==> src/rtl/uart_pkg.sv <==
// Shared definitions for the UART receive path: FSM state encoding and baud timing helpers.
package uart_pkg;

  typedef enum logic [1:0] {
    IDLE  = 2'd0,
    START = 2'd1,
    DATA  = 2'd2,
    STOP  = 2'd3
  } rx_state_t;

  localparam int CLKS_PER_BIT_DEFAULT = 104;

  function automatic int half_bit(input int clks_per_bit);
    return clks_per_bit / 2;
  endfunction

endpackage

==> src/rtl/sync_2ff.sv <==
// Two-flop synchroniser for a single asynchronous bit, with a selectable reset level.
module sync_2ff #(
  parameter logic RST_VAL = 1'b0
) (
  input  logic i_clk,
  input  logic i_rst_n,
  input  logic d,
  output logic q
);

  logic meta;

  always_ff @(posedge i_clk or negedge i_rst_n) begin
    if (!i_rst_n) begin
      meta <= RST_VAL;
      q    <= RST_VAL;
    end else begin
      meta <= d;
      q    <= meta;
    end
  end

endmodule

==> src/rtl/uart_rx_fifo_feeder.sv <==
// 8N1 UART receiver that pushes each good byte into the console FIFO write port.
// state | meaning
// IDLE  | line idle, waiting for a falling edge on rx_s
// START | timing to mid start bit, rejecting glitches
// DATA  | sampling WIDTH data bits, LSB first, once per bit period
// STOP  | timing to mid stop bit, then push / frame error / overrun
module uart_rx_fifo_feeder
  import uart_pkg::*;
#(
  parameter int WIDTH        = 8,
  parameter int CLKS_PER_BIT = CLKS_PER_BIT_DEFAULT
) (
  input  logic             i_clk,
  input  logic             i_rst_n,
  input  logic             i_en,
  input  logic             i_rx,
  input  logic             i_set_ack,
  output logic             o_set,
  output logic [WIDTH-1:0] o_data,
  output logic             o_frame_err,
  output logic             o_overrun,
  output logic             o_busy
);

  localparam int BAUD_W = $clog2(CLKS_PER_BIT);
  localparam int BIT_W  = $clog2(WIDTH + 1);
  localparam logic [BAUD_W-1:0] BAUD_FULL = BAUD_W'(CLKS_PER_BIT - 1);
  localparam logic [BAUD_W-1:0] BAUD_HALF = BAUD_W'(half_bit(CLKS_PER_BIT) - 1);
  localparam logic [BIT_W-1:0]  LAST_BIT  = BIT_W'(WIDTH - 1);

  logic             rx_s;
  rx_state_t        state_q, state_d;
  logic [BAUD_W-1:0] baud_q, baud_d;
  logic [BIT_W-1:0] bit_q, bit_d;
  logic [WIDTH-1:0] shift_q, shift_d;
  logic             baud_tc;
  logic             push_req;
  logic             frame_err_d;
  logic             overrun_d;
  logic             ack_low_q;

  sync_2ff #(.RST_VAL(1'b1)) u_sync_rx (
    .i_clk   (i_clk),
    .i_rst_n (i_rst_n),
    .d       (i_rx),
    .q       (rx_s)
  );

  assign baud_tc = (baud_q == '0);
  assign o_busy  = (state_q != IDLE);

  always_ff @(posedge i_clk or negedge i_rst_n) begin
    if (!i_rst_n) begin
      state_q <= IDLE;
      baud_q  <= '0;
      bit_q   <= '0;
      shift_q <= '0;
    end else begin
      state_q <= state_d;
      baud_q  <= baud_d;
      bit_q   <= bit_d;
      shift_q <= shift_d;
    end
  end

  always_comb begin
    state_d     = state_q;
    baud_d      = baud_q;
    bit_d       = bit_q;
    shift_d     = shift_q;
    push_req    = 1'b0;
    frame_err_d = 1'b0;
    overrun_d   = 1'b0;

    case (state_q)
      IDLE: begin
        baud_d = '0;
        bit_d  = '0;
        if (!rx_s) begin
          state_d = START;
          baud_d  = BAUD_HALF;
        end
      end
      START: begin
        if (baud_tc) begin
          if (!rx_s) begin
            state_d = DATA;
            baud_d  = BAUD_FULL;
            bit_d   = '0;
          end else begin
            state_d = IDLE;
          end
        end else begin
          baud_d = baud_q - 1'b1;
        end
      end
      DATA: begin
        if (baud_tc) begin
          shift_d = {rx_s, shift_q[WIDTH-1:1]};
          baud_d  = BAUD_FULL;
          if (bit_q == LAST_BIT) begin
            state_d = STOP;
            bit_d   = '0;
          end else begin
            bit_d = bit_q + 1'b1;
          end
        end else begin
          baud_d = baud_q - 1'b1;
        end
      end
      STOP: begin
        // Returning to IDLE at mid stop bit leaves half a bit to catch a back-to-back start.
        if (baud_tc) begin
          state_d = IDLE;
          if (!rx_s) begin
            frame_err_d = 1'b1;
          end else if (o_set) begin
            overrun_d = 1'b1;
          end else begin
            push_req = 1'b1;
          end
        end else begin
          baud_d = baud_q - 1'b1;
        end
      end
      default: state_d = IDLE;
    endcase

    if (!i_en) begin
      state_d     = IDLE;
      baud_d      = '0;
      bit_d       = '0;
      push_req    = 1'b0;
      frame_err_d = 1'b0;
      overrun_d   = 1'b0;
    end
  end

  // An ack already high when o_set rises is stale; only an ack after a seen-low counts.
  always_ff @(posedge i_clk or negedge i_rst_n) begin
    if (!i_rst_n) begin
      o_set       <= 1'b0;
      o_data      <= '0;
      o_frame_err <= 1'b0;
      o_overrun   <= 1'b0;
      ack_low_q   <= 1'b0;
    end else begin
      o_frame_err <= frame_err_d;
      o_overrun   <= overrun_d;
      if (push_req) begin
        o_set     <= 1'b1;
        o_data    <= shift_q;
        ack_low_q <= 1'b0;
      end else if (o_set) begin
        if (!i_set_ack) begin
          ack_low_q <= 1'b1;
        end else if (ack_low_q) begin
          o_set     <= 1'b0;
          ack_low_q <= 1'b0;
        end
      end
    end
  end

endmodule

==> config.mk <==
export PLATFORM = ihp-sg13g2
export DESIGN_NAME = uart_rx_fifo_feeder
export DESIGN_NICKNAME = d
export VERILOG_FILES = /design/src/rtl/uart_pkg.sv /design/src/rtl/sync_2ff.sv /design/src/rtl/uart_rx_fifo_feeder.sv
export SDC_FILE = /design/constraint.sdc
export NUM_CORES = 1
export LEC_CHECK = 0
export ABC_AREA = 1
export BUFFER_PORTS_ARGS = -buffer_cell sg13g2_buf_2
export CAP_MARGIN = 0
export CORE_ASPECT_RATIO = 0.8
export CORE_MARGIN = 35
export CORE_UTILIZATION = 45
export CTS_BUF_LIST = sg13g2_buf_2
export CTS_CLUSTER_DIAMETER = 60
export DETAILED_ROUTE_END_ITERATION = 10
export PLACE_DENSITY = 0.68
export SETUP_SLACK_MARGIN = 0.02
export SYNTH_ARGS = -nofsm -noshare
export SYNTH_HDL_FRONTEND = slang
export SYNTH_SLANG_ARGS = --single-unit
==> constraint.sdc <==
create_clock -name i_clk -period 1 [get_ports i_clk]
set_input_delay 0.05 -clock i_clk [delete_from_list [all_inputs] [get_ports i_clk]]
set_output_delay 0.05 -clock i_clk [all_outputs]
set_load 0.05 [all_outputs]
==> flow_summary.yaml, run 1 <==
drt:
  first_pass_iters: 4
  drc: 0
  route.metal3.wl_um: 2193
  ant_nets: 0
  first_iter_violations: 64
  top_layer_used: "Metal4"
  wl_metal2_um: 2778
  routed-wl-metal4_um: 113
  vias: 1322
  wire_per_inst_um: 20.93
  vias_per_cell: 5.440
  wirelength_um: 5085
layout:
  finalNonFillerCells: 243
  antenna_cells: 0
  final_core_util_pct: 58.09
  n_fill_cell: 335
  drive_gt1_share_pct: 25.93
  multi_input_area_um2: 1078
  seq_area_um2: 1718
  syn_to_final_growth_pct: 21.79
  nets: 245
sta:
  final_hold_viol_count: 0
  worst_slew_pin_slew_ns: 0.2329
  min_period_over_period_pct: 118.5
  maxSlewViolCount: 0
  skew_ns: 0.01021
  rsz0062_at_grt: "true"
  setup_violations: 33
  drv_fanout: 0
  layout_min_cycle_time_ns: 1.185
  fmax_mhz: 843.9
  relSlewSlack_pct: 90.71
  finalWorstSetupSlack_ns: -0.1850
status:
  outcome: "finished, violations left"
  violations: "negative setup slack"
setup_path:
  crit_type: "flop to flop"
  cp-end-kind: "flop"
  cp_max_fo: 4
  cp_data_arrival_time_ns: 1.32
  crit_required_ns: 1.13
  critPathLaunchType: "flop"
yosys:
  ys_types: 19
  synth_area_um2: 2898
  yosys.area.top_type_share_pct: 59.17
  yosys.area.top_type: "dfrbpq_1"
  ys_warn_count: 1
  syn_inst: 181
  synth_fp_nets: 186
  synth.area.top_cells: "dfrbpq_1 59%, nand2_1 12%, inv_1 4.7%"
  synth-seq-cells: 35
  yosysSeqAreaShare_pct: 59.17
  syn_area_per_cell_um2: 16.01
cts:
  cts_buffer_depth: 2
  clock_sinks: 35
  cts_max_level: 3
  cts_tree: "built"
  cts_buffers: 9
  clk-insertion-delay-late_ns: 0.24
  root_buffer: "buf_2"
  path_clk_slew_ns: 0.06
global_routing:
  grt_pass1_vias: 1295
  grt_first_pass_wirelength_um: 7754
  grt.total_usage_pct: 2.996
  grt_max_degree: 9
  grt_overflow: 0
  antenna_found_initial: 0
die:
  nWellTaps: 0
  num_rows: 18
  die_w_um: 159.7
  initial_core_util_pct: 47.70
  die_y_um: 141.8
  coreArea_um2: 6075
  die_area_um2: 22640
  ios: 17
placed_design:
  dp_hpwl_um: 3721
  portBuffers: 16
  place_congestion: 0.4783
  place_inst: 222
worst_hold_path:
  hold_class: "input port to asynchronous set/reset pin"
pwr:
  vdd_drop_max_mv: 7.692
  p_leak_nw: 175.3
  power.density_nw_per_um2: 1140
  fin_total_pwr_mw: 4.024
flow_run:
  drv_cap: 0
-- worst max-delay path, cell delays in order, from the launching register on --
cell and delay, ns:
dfrbpq_2 0.19, nor2_2 0.06, nand3_1 0.11, nor2b_2 0.07
nand3_1 0.14, buf_1 0.10, buf_2 0.09, nand3_1 0.09
nand2_2 0.11, nor2_2 0.07, nor2b_1 0.04
-- final cells by class --
cell class,instances,share of cell area (%)
clock inverter,5,0.7712
inverter,25,3.856
sequential,35,48.69
multi-input combinational,115,30.54
clock buffer,9,2.314
timing repair buffer,54,13.83
-- what timing repair did --
action                     in CTS  in global routing
hold endpoints to repair        1                  1
pin swaps                       4                  5
resized for setup               7                 21
setup buffers                   5                  4
hold buffers                    1                  1
setup endpoints to repair      33                 33
-- through the flow --
stage               TNS [ns]  cell area [µm²]  hold slack [ns]  worst slack (ns)
global placement      -1.287             3233           0.1616          -0.08225
floorplan             -2.287             2923           0.1008           -0.1510
global route          -7.206             3529          0.01669           -0.2828
finish                -3.816             3529          0.03290           -0.1850
detailed placement    -2.118             3233           0.1601          -0.09440
CTS                   -3.390             3418          0.01378           -0.1453
-- report_power, final --
group	internal [mW]	total (mW)	switching [mW]
registers	2.26	2.37	0.108
logic	0.487	1.16	0.670
clock network	0.192	0.501	0.309
-- path summary, 6_finish.rpt --
path                                to  slack, ns            from  depth (start not counted)
max                           bit_q[3]      -0.19       baud_q[0]                         10
min                          o_data[4]       0.03         i_rst_n                          1
max reg2reg                   bit_q[3]      -0.19       baud_q[0]                         10
min reg2reg                u_sync_rx.q       0.20  u_sync_rx.meta                          0
max in group asynchronous    baud_q[2]       0.66         i_rst_n                          2
min in group i_clk           baud_q[6]       0.16            i_en                          5
-- routing by layer --
metal,vias up,track usage [%]
Metal1,726,-
Metal3,20,4.879
Metal5,-,0
Metal2,576,7.412
Metal4,0,0
-- cell families after synthesis --
family | synth area share [%]
DFF | 59.17
AOI/OAI and AO/OA | 6.949
xor gates and xnor gates | 1.503
buffers and inverters | 7.013
and+or+nand+nor | 25.36
-- state kept, by name (all words and copies together), names as in the netlist, 2 cells and up --
name and count:
o_data 8, shift_q 8, baud_q 7, bit_q 4, state_q 2
-- cell usage after synthesis (all sizes together) --
library cell and number:
a21oi 6, a22oi 1, buf 6, dfrbpq 35, inv 25, nand2 48
nand2b 3, nand3 7, nand3b 2, nand4 8, nor2 15, nor2b 2
nor3 5, o21ai 15, xnor2 3
-- layout by cell type, fill, tap and decap left out, drive strengths merged --
| cell | Yosys | layout |
|---|---|---|
| inv | 25 | 30 |
| nand2 | 48 | 48 |
| nand2b | 3 | 3 |
| nor2 | 15 | 15 |
| a21oi | 6 | 6 |
| nor3 | 5 | 5 |
| nand4 | 8 | 8 |
| nor2b | 2 | 2 |
| nand3 | 7 | 7 |
| dlygate4sd3 | 0 | 2 |
| nand3b | 2 | 2 |
| o21ai | 15 | 15 |
| buf | 6 | 61 |
| a22oi | 1 | 1 |
| dfrbpq | 35 | 35 |
| xnor2 | 3 | 3 |
No activity file was read; power rests on OpenSTA's default activity.
==> inputs of run 2 (changes only) <==
- ABC_AREA: 1 -> 0
- SYNTH_HIERARCHICAL: default -> 1
==> run 2 against run 1 <==
  * The run still ends with negative setup slack unresolved
  * Sequential share of layout area shrank 1.6 points
  * Routed wire length grew 0.63%
  * Cell count shrank 11%
  * First-iteration DRC count shrank 22%
  * Worst setup slack gained 0.13 ns
  * Clock-buffer cell count grew 2
  * Via count shrank 2.8%
  * Critical endpoint is now state_q[0]
  * Largest power group unchanged
==> flow_summary.yaml, run 2 <==
setup_path:
  cp-end-kind: "flop"
  path_delay_family: "simple AND/OR/NAND/NOR gates"
  crit_required_ns: 1.11
  crit_path_top_delay_cell: "dfrbpq_2"
  crit_path_cell_trace: "nor4_2 > nand2_2 > buf_4 > or4_1 > a221oi_1"
  cp_num_buf_inv: 1
  critPathMaxStageDelay_ns: 0.20
  critPathLaunchType: "flop"
  crit_type: "flop to flop"
  cp_data_arrival_time_ns: 1.16
  r2r_end: "state_q[0]"
  ff2ff_setup_slack_ns: -0.05
  worstReg2RegStart: "baud_q[4]"
  cp_max_fo: 5
  reg2regPathDepth: 5
yosys:
  synthTopCellsByCount: "35 x dfrbpq_1, 17 x mux2_1, 10 x o21ai_1, 9 x a21oi_1, 9 x nand3_1"
  synth.area.top_cells: "dfrbpq_1 59%, mux2_1 11%, o21ai_1 3.1%"
  yosysSeqAreaShare_pct: 59.29
  ys_warn_count: 4
  synth_area_um2: 2892
  ys_types: 31
  syn_area_per_cell_um2: 20.22
  syn_inst: 143
  synth.most_common_cell: "dfrbpq_1"
  yosys.area.top_type_share_pct: 59.29
  synth-main-ff-cell: "dfrbpq_1"
  synth-seq-cells: 35
  yosys.area.top_type: "dfrbpq_1"
  synth_fp_nets: 148
layout:
  drive_gt1_share_pct: 27.65
  finalInstanceArea_um2: 3674
  mostFrequentLayoutCells: "32 x buf_1, 30 x buf_2, 27 x dfrbpq_1"
  multi_input_area_um2: 1087
  antenna_cells: 0
  nets: 217
  syn_to_final_growth_pct: 27.04
  final_common_cell: "buf_1"
  largestRegisters: "o_data: 8 flops, shift_q: 8 flops, baud_q: 7 flops"
  seq_area_um2: 1729
  n_fill_cell: 301
drt:
  routed-wl-metal4_um: 201
  wire_per_inst_um: 23.58
  wirelength_um: 5117
  wl_metal2_um: 2644
  ant_nets: 0
  vias: 1285
  first_pass_iters: 4
  first_iter_violations: 50
  drc: 0
  route.metal3.wl_um: 2267
  vias_per_cell: 5.922
placed_design:
  postPlaceCellArea_um2: 3277
  portBuffers: 16
  dp_hpwl_um: 3774
  place_congestion: 0.4793
die:
  coreArea_um2: 6075
  initial_core_util_pct: 47.61
  nWellTaps: 0
  die_area_um2: 22620
  ios: 17
  die_y_um: 141.7
  num_rows: 18
  die_w_um: 159.6
status:
  violations: "negative setup slack"
  outcome: "finished, violations left"
global_routing:
  antenna_found_initial: 0
  grt_overflow: 0
  grt.total_usage_pct: 3.039
  grt_first_pass_wirelength_um: 7898
  grt_pass1_vias: 1281
  grt_max_degree: 9
pwr:
  vdd_drop_max_mv: 4.473
  p_leak_nw: 175.4
  power.density_nw_per_um2: 827.0
worst_hold_path:
  holdPathEnd: "o_overrun"
  hold_class: "input port to flop"
  hold_path_startpoint: "i_en"
  worstHoldPathCells: 4
sta:
  setup_violations: 20
  relSlewSlack_pct: 90.10
  worst_slew_pin_slew_ns: 0.2483
  maxSlewViolCount: 0
  layout_min_cycle_time_ns: 1.055
  fmax_mhz: 948.0
  min_period_over_period_pct: 105.5
  rsz0062_at_grt: "true"
  final_hold_viol_count: 0
  skew_ns: 0.01130
  drv_fanout: 0
  whs_ns: 0.07407
  finalWorstSetupSlack_ns: -0.05480
flow_run:
  drv_cap: 0
cts:
  cts_buffer_depth: 2
  cts_tree: "built"
  root_buffer: "buf_2"
  cts_buffers: 9
  path_clk_slew_ns: 0.06
  clock_sinks: 35
  cts_max_level: 3
  clk-insertion-delay-late_ns: 0.25
run 2: cell count changes in the layout (fill, tap and decap cells not counted), moves of 7 or more:
cell / previous run / this run
nand2_2: 17 / 2
mux2_1: 0 / 17
nand2_1: 31 / 7
inv_1: 30 / 11
nand4_1: 8 / 1
run 2: how the worst max path moves through the flow:
stage | start | end | slack (ns) | depth (start not counted)
2_1_floorplan | baud_q[6] | o_data[0] | -0.004 | 5
4_1_cts | baud_q[6] | state_q[0] | -0.05 | 5
6_report | baud_q[4] | state_q[0] | -0.05 | 5
3_3_place_gp | baud_q[6] | state_q[0] | 0.01 | 5
3_5_place_dp | baud_q[6] | state_q[0] | -0.03 | 5
5_1_grt | baud_q[4] | state_q[0] | -0.12 | 5
run 2: area by class of cell:
class / instances / share of cell area (%)
clock buffer: 11 / 2.716
clock inverter: 5 / 0.7407
inverter: 9 / 1.481
multi-input combinational: 95 / 29.58
sequential: 35 / 47.06
timing repair buffer: 62 / 18.42
run 2: tightest hold or removal path: cells and delay by family:
family                 cells  cell delay, ns
buffers and inverters      2            0.15
AND/OR/NAND/NOR            2            0.10
run 2: where the power goes:
group,internal [mW],switching (mW)
Sequential,2.00,0.0370
Combinational,0.229,0.224
Clock,0.230,0.321
Total,2.46,0.582
run 2: what timing repair did:
action,4_1_cts,5_1_grt
gates resized for setup,8,15
hold buffers,3,0
pin swaps,4,6
setup buffers,5,9
setup endpoints to repair,12,29
hold endpoints to repair,3,0
run 2: routing by layer:
layer,global-route usage [%],up-vias,share of wire [%]
Metal1,-,677,-
Metal2,7.769,563,52
Metal3,4.758,43,44
Metal5,0,-,0.059
Metal4,0,2,3.9
run 2: cells by family (layout without fill, tap and decap cells):
kind of cell              Yosys count  after routing  synth area share [%]
and+or+nand+nor                    53             53                 17.94
DFF                                35             35                 59.29
AOI/OAI and AO/OA                  24             24                 8.153
muxes                              17             17                 10.67
buffers and inverters              13             87                 3.451
xor gates and xnor gates            1              1                0.5019
run 2: stage by stage:
stage               utilization, %  std cells  total power [mW]  worst slack (ns)   TNS, ns
global route                 60.48        217             3.144           -0.1175    -1.711
detailed placement           53.94        188             2.404          -0.02530  -0.02633
finish                       60.48        217             3.039          -0.05480   -0.5342
floorplan                        -        143             2.261         -0.003678  -0.02942
CTS                          57.77        211             2.971          -0.04835   -0.1454
global placement             53.94        188             2.392           0.01400         0
==> inputs of run 3 (changes only) <==
- CTS_CLUSTER_SIZE: default -> 7
- GPL_TIMING_DRIVEN: default -> 0
- RECOVER_POWER: default -> 100
==> run 3 against run 2 <==
  * The flow still finishes with violations (negative setup slack)
  * First-iteration DRC count is 80% higher
  * Clock-buffer cell count stayed put
  * Sequential share of layout area is 1.7 points higher
  * Register-to-register slack worse by 0.04 ns
  * Total power is 1.5% lower
  * Worst setup slack worse by 0.042 ns
  * Via count is 2.0% lower
  * Maximum frequency is 3.8% lower
  * Critical path type unchanged
==> flow_summary.yaml, run 3 (synthesized netlist as in run 2, its figures left out) <==
cts:
  path_clk_slew_ns: 0.07
  clk-insertion-delay-late_ns: 0.24
  cts_tree: "built"
  cts_buffers: 9
  clock_sinks: 35
  cts_buffer_depth: 2
  cts_max_level: 3
  root_buffer: "buf_2"
drt:
  ant_nets: 0
  vias_per_cell: 6.112
  drc: 0
  first_pass_iters: 4
  wl_metal2_um: 2690
  wirelength_um: 5156
  top_layer_used: "Metal4"
  vias: 1259
  routed-wl-metal4_um: 99
  wire_per_inst_um: 25.03
  first_iter_violations: 90
  route.metal3.wl_um: 2366
setup_path:
  crit_type: "flop to flop"
  cp_max_fo: 4
  crit_path_cell_trace: "nor4_2 > buf_2 > and2_2 > nand2_2 > buf_4 > mux2_1"
  worstReg2RegStart: "baud_q[6]"
  cp_data_arrival_time_ns: 1.22
  critPathLaunchType: "flop"
  crit_path_top_delay_cell: "nor4_2"
  crit_cells: 6
  crit_required_ns: 1.12
  reg2regPathDepth: 6
  cp-end-kind: "flop"
  ff2ff_setup_slack_ns: -0.1
  cp_num_buf_inv: 2
  path_delay_family: "simple AND/OR/NAND/NOR gates"
  critPathMaxStageDelay_ns: 0.21
  r2r_end: "shift_q[2]"
sta:
  setup_violations: 25
  relSlewSlack_pct: 90.00
  min_period_over_period_pct: 109.6
  fmax_mhz: 912.0
  drv_fanout: 0
  worst_slew_pin_slew_ns: 0.2509
  whs_ns: 0.02260
  rsz0062_at_grt: "true"
  final_hold_viol_count: 0
  layout_min_cycle_time_ns: 1.096
  maxSlewViolCount: 0
  finalWorstSetupSlack_ns: -0.09647
  skew_ns: 0.01425
placed_design:
  place_congestion: 0.4792
  pre_cts_ws_ns: -0.4235
  postPlaceCellArea_um2: 3101
  dp_hpwl_um: 3560
  portBuffers: 16
layout:
  largestRegisters: "o_data: 8 flops, shift_q: 8 flops, baud_q: 7 flops"
  drive_gt1_share_pct: 24.27
  syn_to_final_growth_pct: 22.40
  nets: 206
  mostFrequentLayoutCells: "30 x buf_1, 28 x dfrbpq_1, 19 x buf_2"
  final_common_cell: "buf_1"
  antenna_cells: 0
  finalInstanceArea_um2: 3540
die:
  ios: 17
  die_y_um: 141.7
  num_rows: 18
  initial_core_util_pct: 47.61
  die_area_um2: 22620
  die_w_um: 159.6
  nWellTaps: 0
  coreArea_um2: 6075
pwr:
  vdd_drop_max_mv: 4.325
  power.density_nw_per_um2: 845.5
  p_leak_nw: 180.9
worst_hold_path:
  worstHoldPathCells: 3
  holdPathEnd: "o_frame_err"
  hold_path_startpoint: "i_en"
  hold_class: "input port to flop"
global_routing:
  antenna_found_initial: 0
  grt_pass1_vias: 1304
  grt_max_degree: 9
  grt_first_pass_wirelength_um: 8056
  grt_overflow: 0
  grt.total_usage_pct: 3.125
flow_run:
  drv_cap: 0
status:
  outcome: "finished, violations left"
  violations: "negative setup slack"
run 3: changes by cell type in the layout (fill, tap and decap cells not counted):
cell and delta:
buf_2 -11, buf_4 +5, buf_1 -2, buf_8 -2, buf_16 -1, dfrbpq_1 +1, dfrbpq_2 -1, inv_1 +1
inv_2 -1, nor2b_1 -1, nor2b_2 +1
run 3: report_power, final:
group          switching, mW  internal, mW  total [mW]
logic                  0.215         0.182       0.397
registers             0.0394          2.00        2.04
clock network          0.330         0.230       0.560
total                  0.584          2.41        2.99
run 3: area by class of cell:
cell class	instances	area, µm²
Buffer	3	39.92
Sequential cell	35	1727
Clock inverter	5	27.22
Fill cell	319	2535
Inverter	9	52.62
Multi-Input combinational cell	95	1090
Clock buffer	11	99.79
Timing Repair Buffer	48	502.6
run 3: stage by stage:
stage	power (mW)	cells	setup TNS, ns	util, %
floorplan	2.261	143	-0.02942	-
global placement	2.335	159	-2.605	50.09
detailed placement	2.359	167	-4.741	51.05
CTS	2.952	197	-1.905	56.60
global route	3.099	206	-3.156	58.27
finish	2.993	206	-1.745	58.27
run 3: what timing repair did:
action                     4_1_cts  5_1_grt
setup endpoints to repair       31       31
hold buffers                     2        1
hold endpoints to repair         2        1
gates cloned                     0        0
setup buffers                   13        8
pin swaps                        5        8
gates resized for setup         15       11
run 3: how the worst max path moves through the flow:
stage                     startpoint    endpoint  slack [ns]
final                      baud_q[6]  shift_q[2]        -0.1
after global routing       baud_q[6]  state_q[0]       -0.15
after CTS                  baud_q[4]   o_data[4]       -0.11
after detailed placement   baud_q[6]   o_data[4]       -0.42
after global placement     baud_q[6]   o_data[6]       -0.18
after floorplan            baud_q[6]   o_data[0]      -0.004
run 3: metal layers:
metal   vias up  global-route usage (%)
Metal3       21                   5.197
Metal4        0                       0
Metal2      585                   7.590
Metal5        -                       0
Metal1      653                       -
run 3: worst register-to-register path: stages, from the launching register on:
cell and delay, ns:
dfrbpq_2 0.20, nor4_2 0.21, buf_2 0.14, and2_2 0.13
nand2_2 0.06, buf_4 0.10, mux2_1 0.13
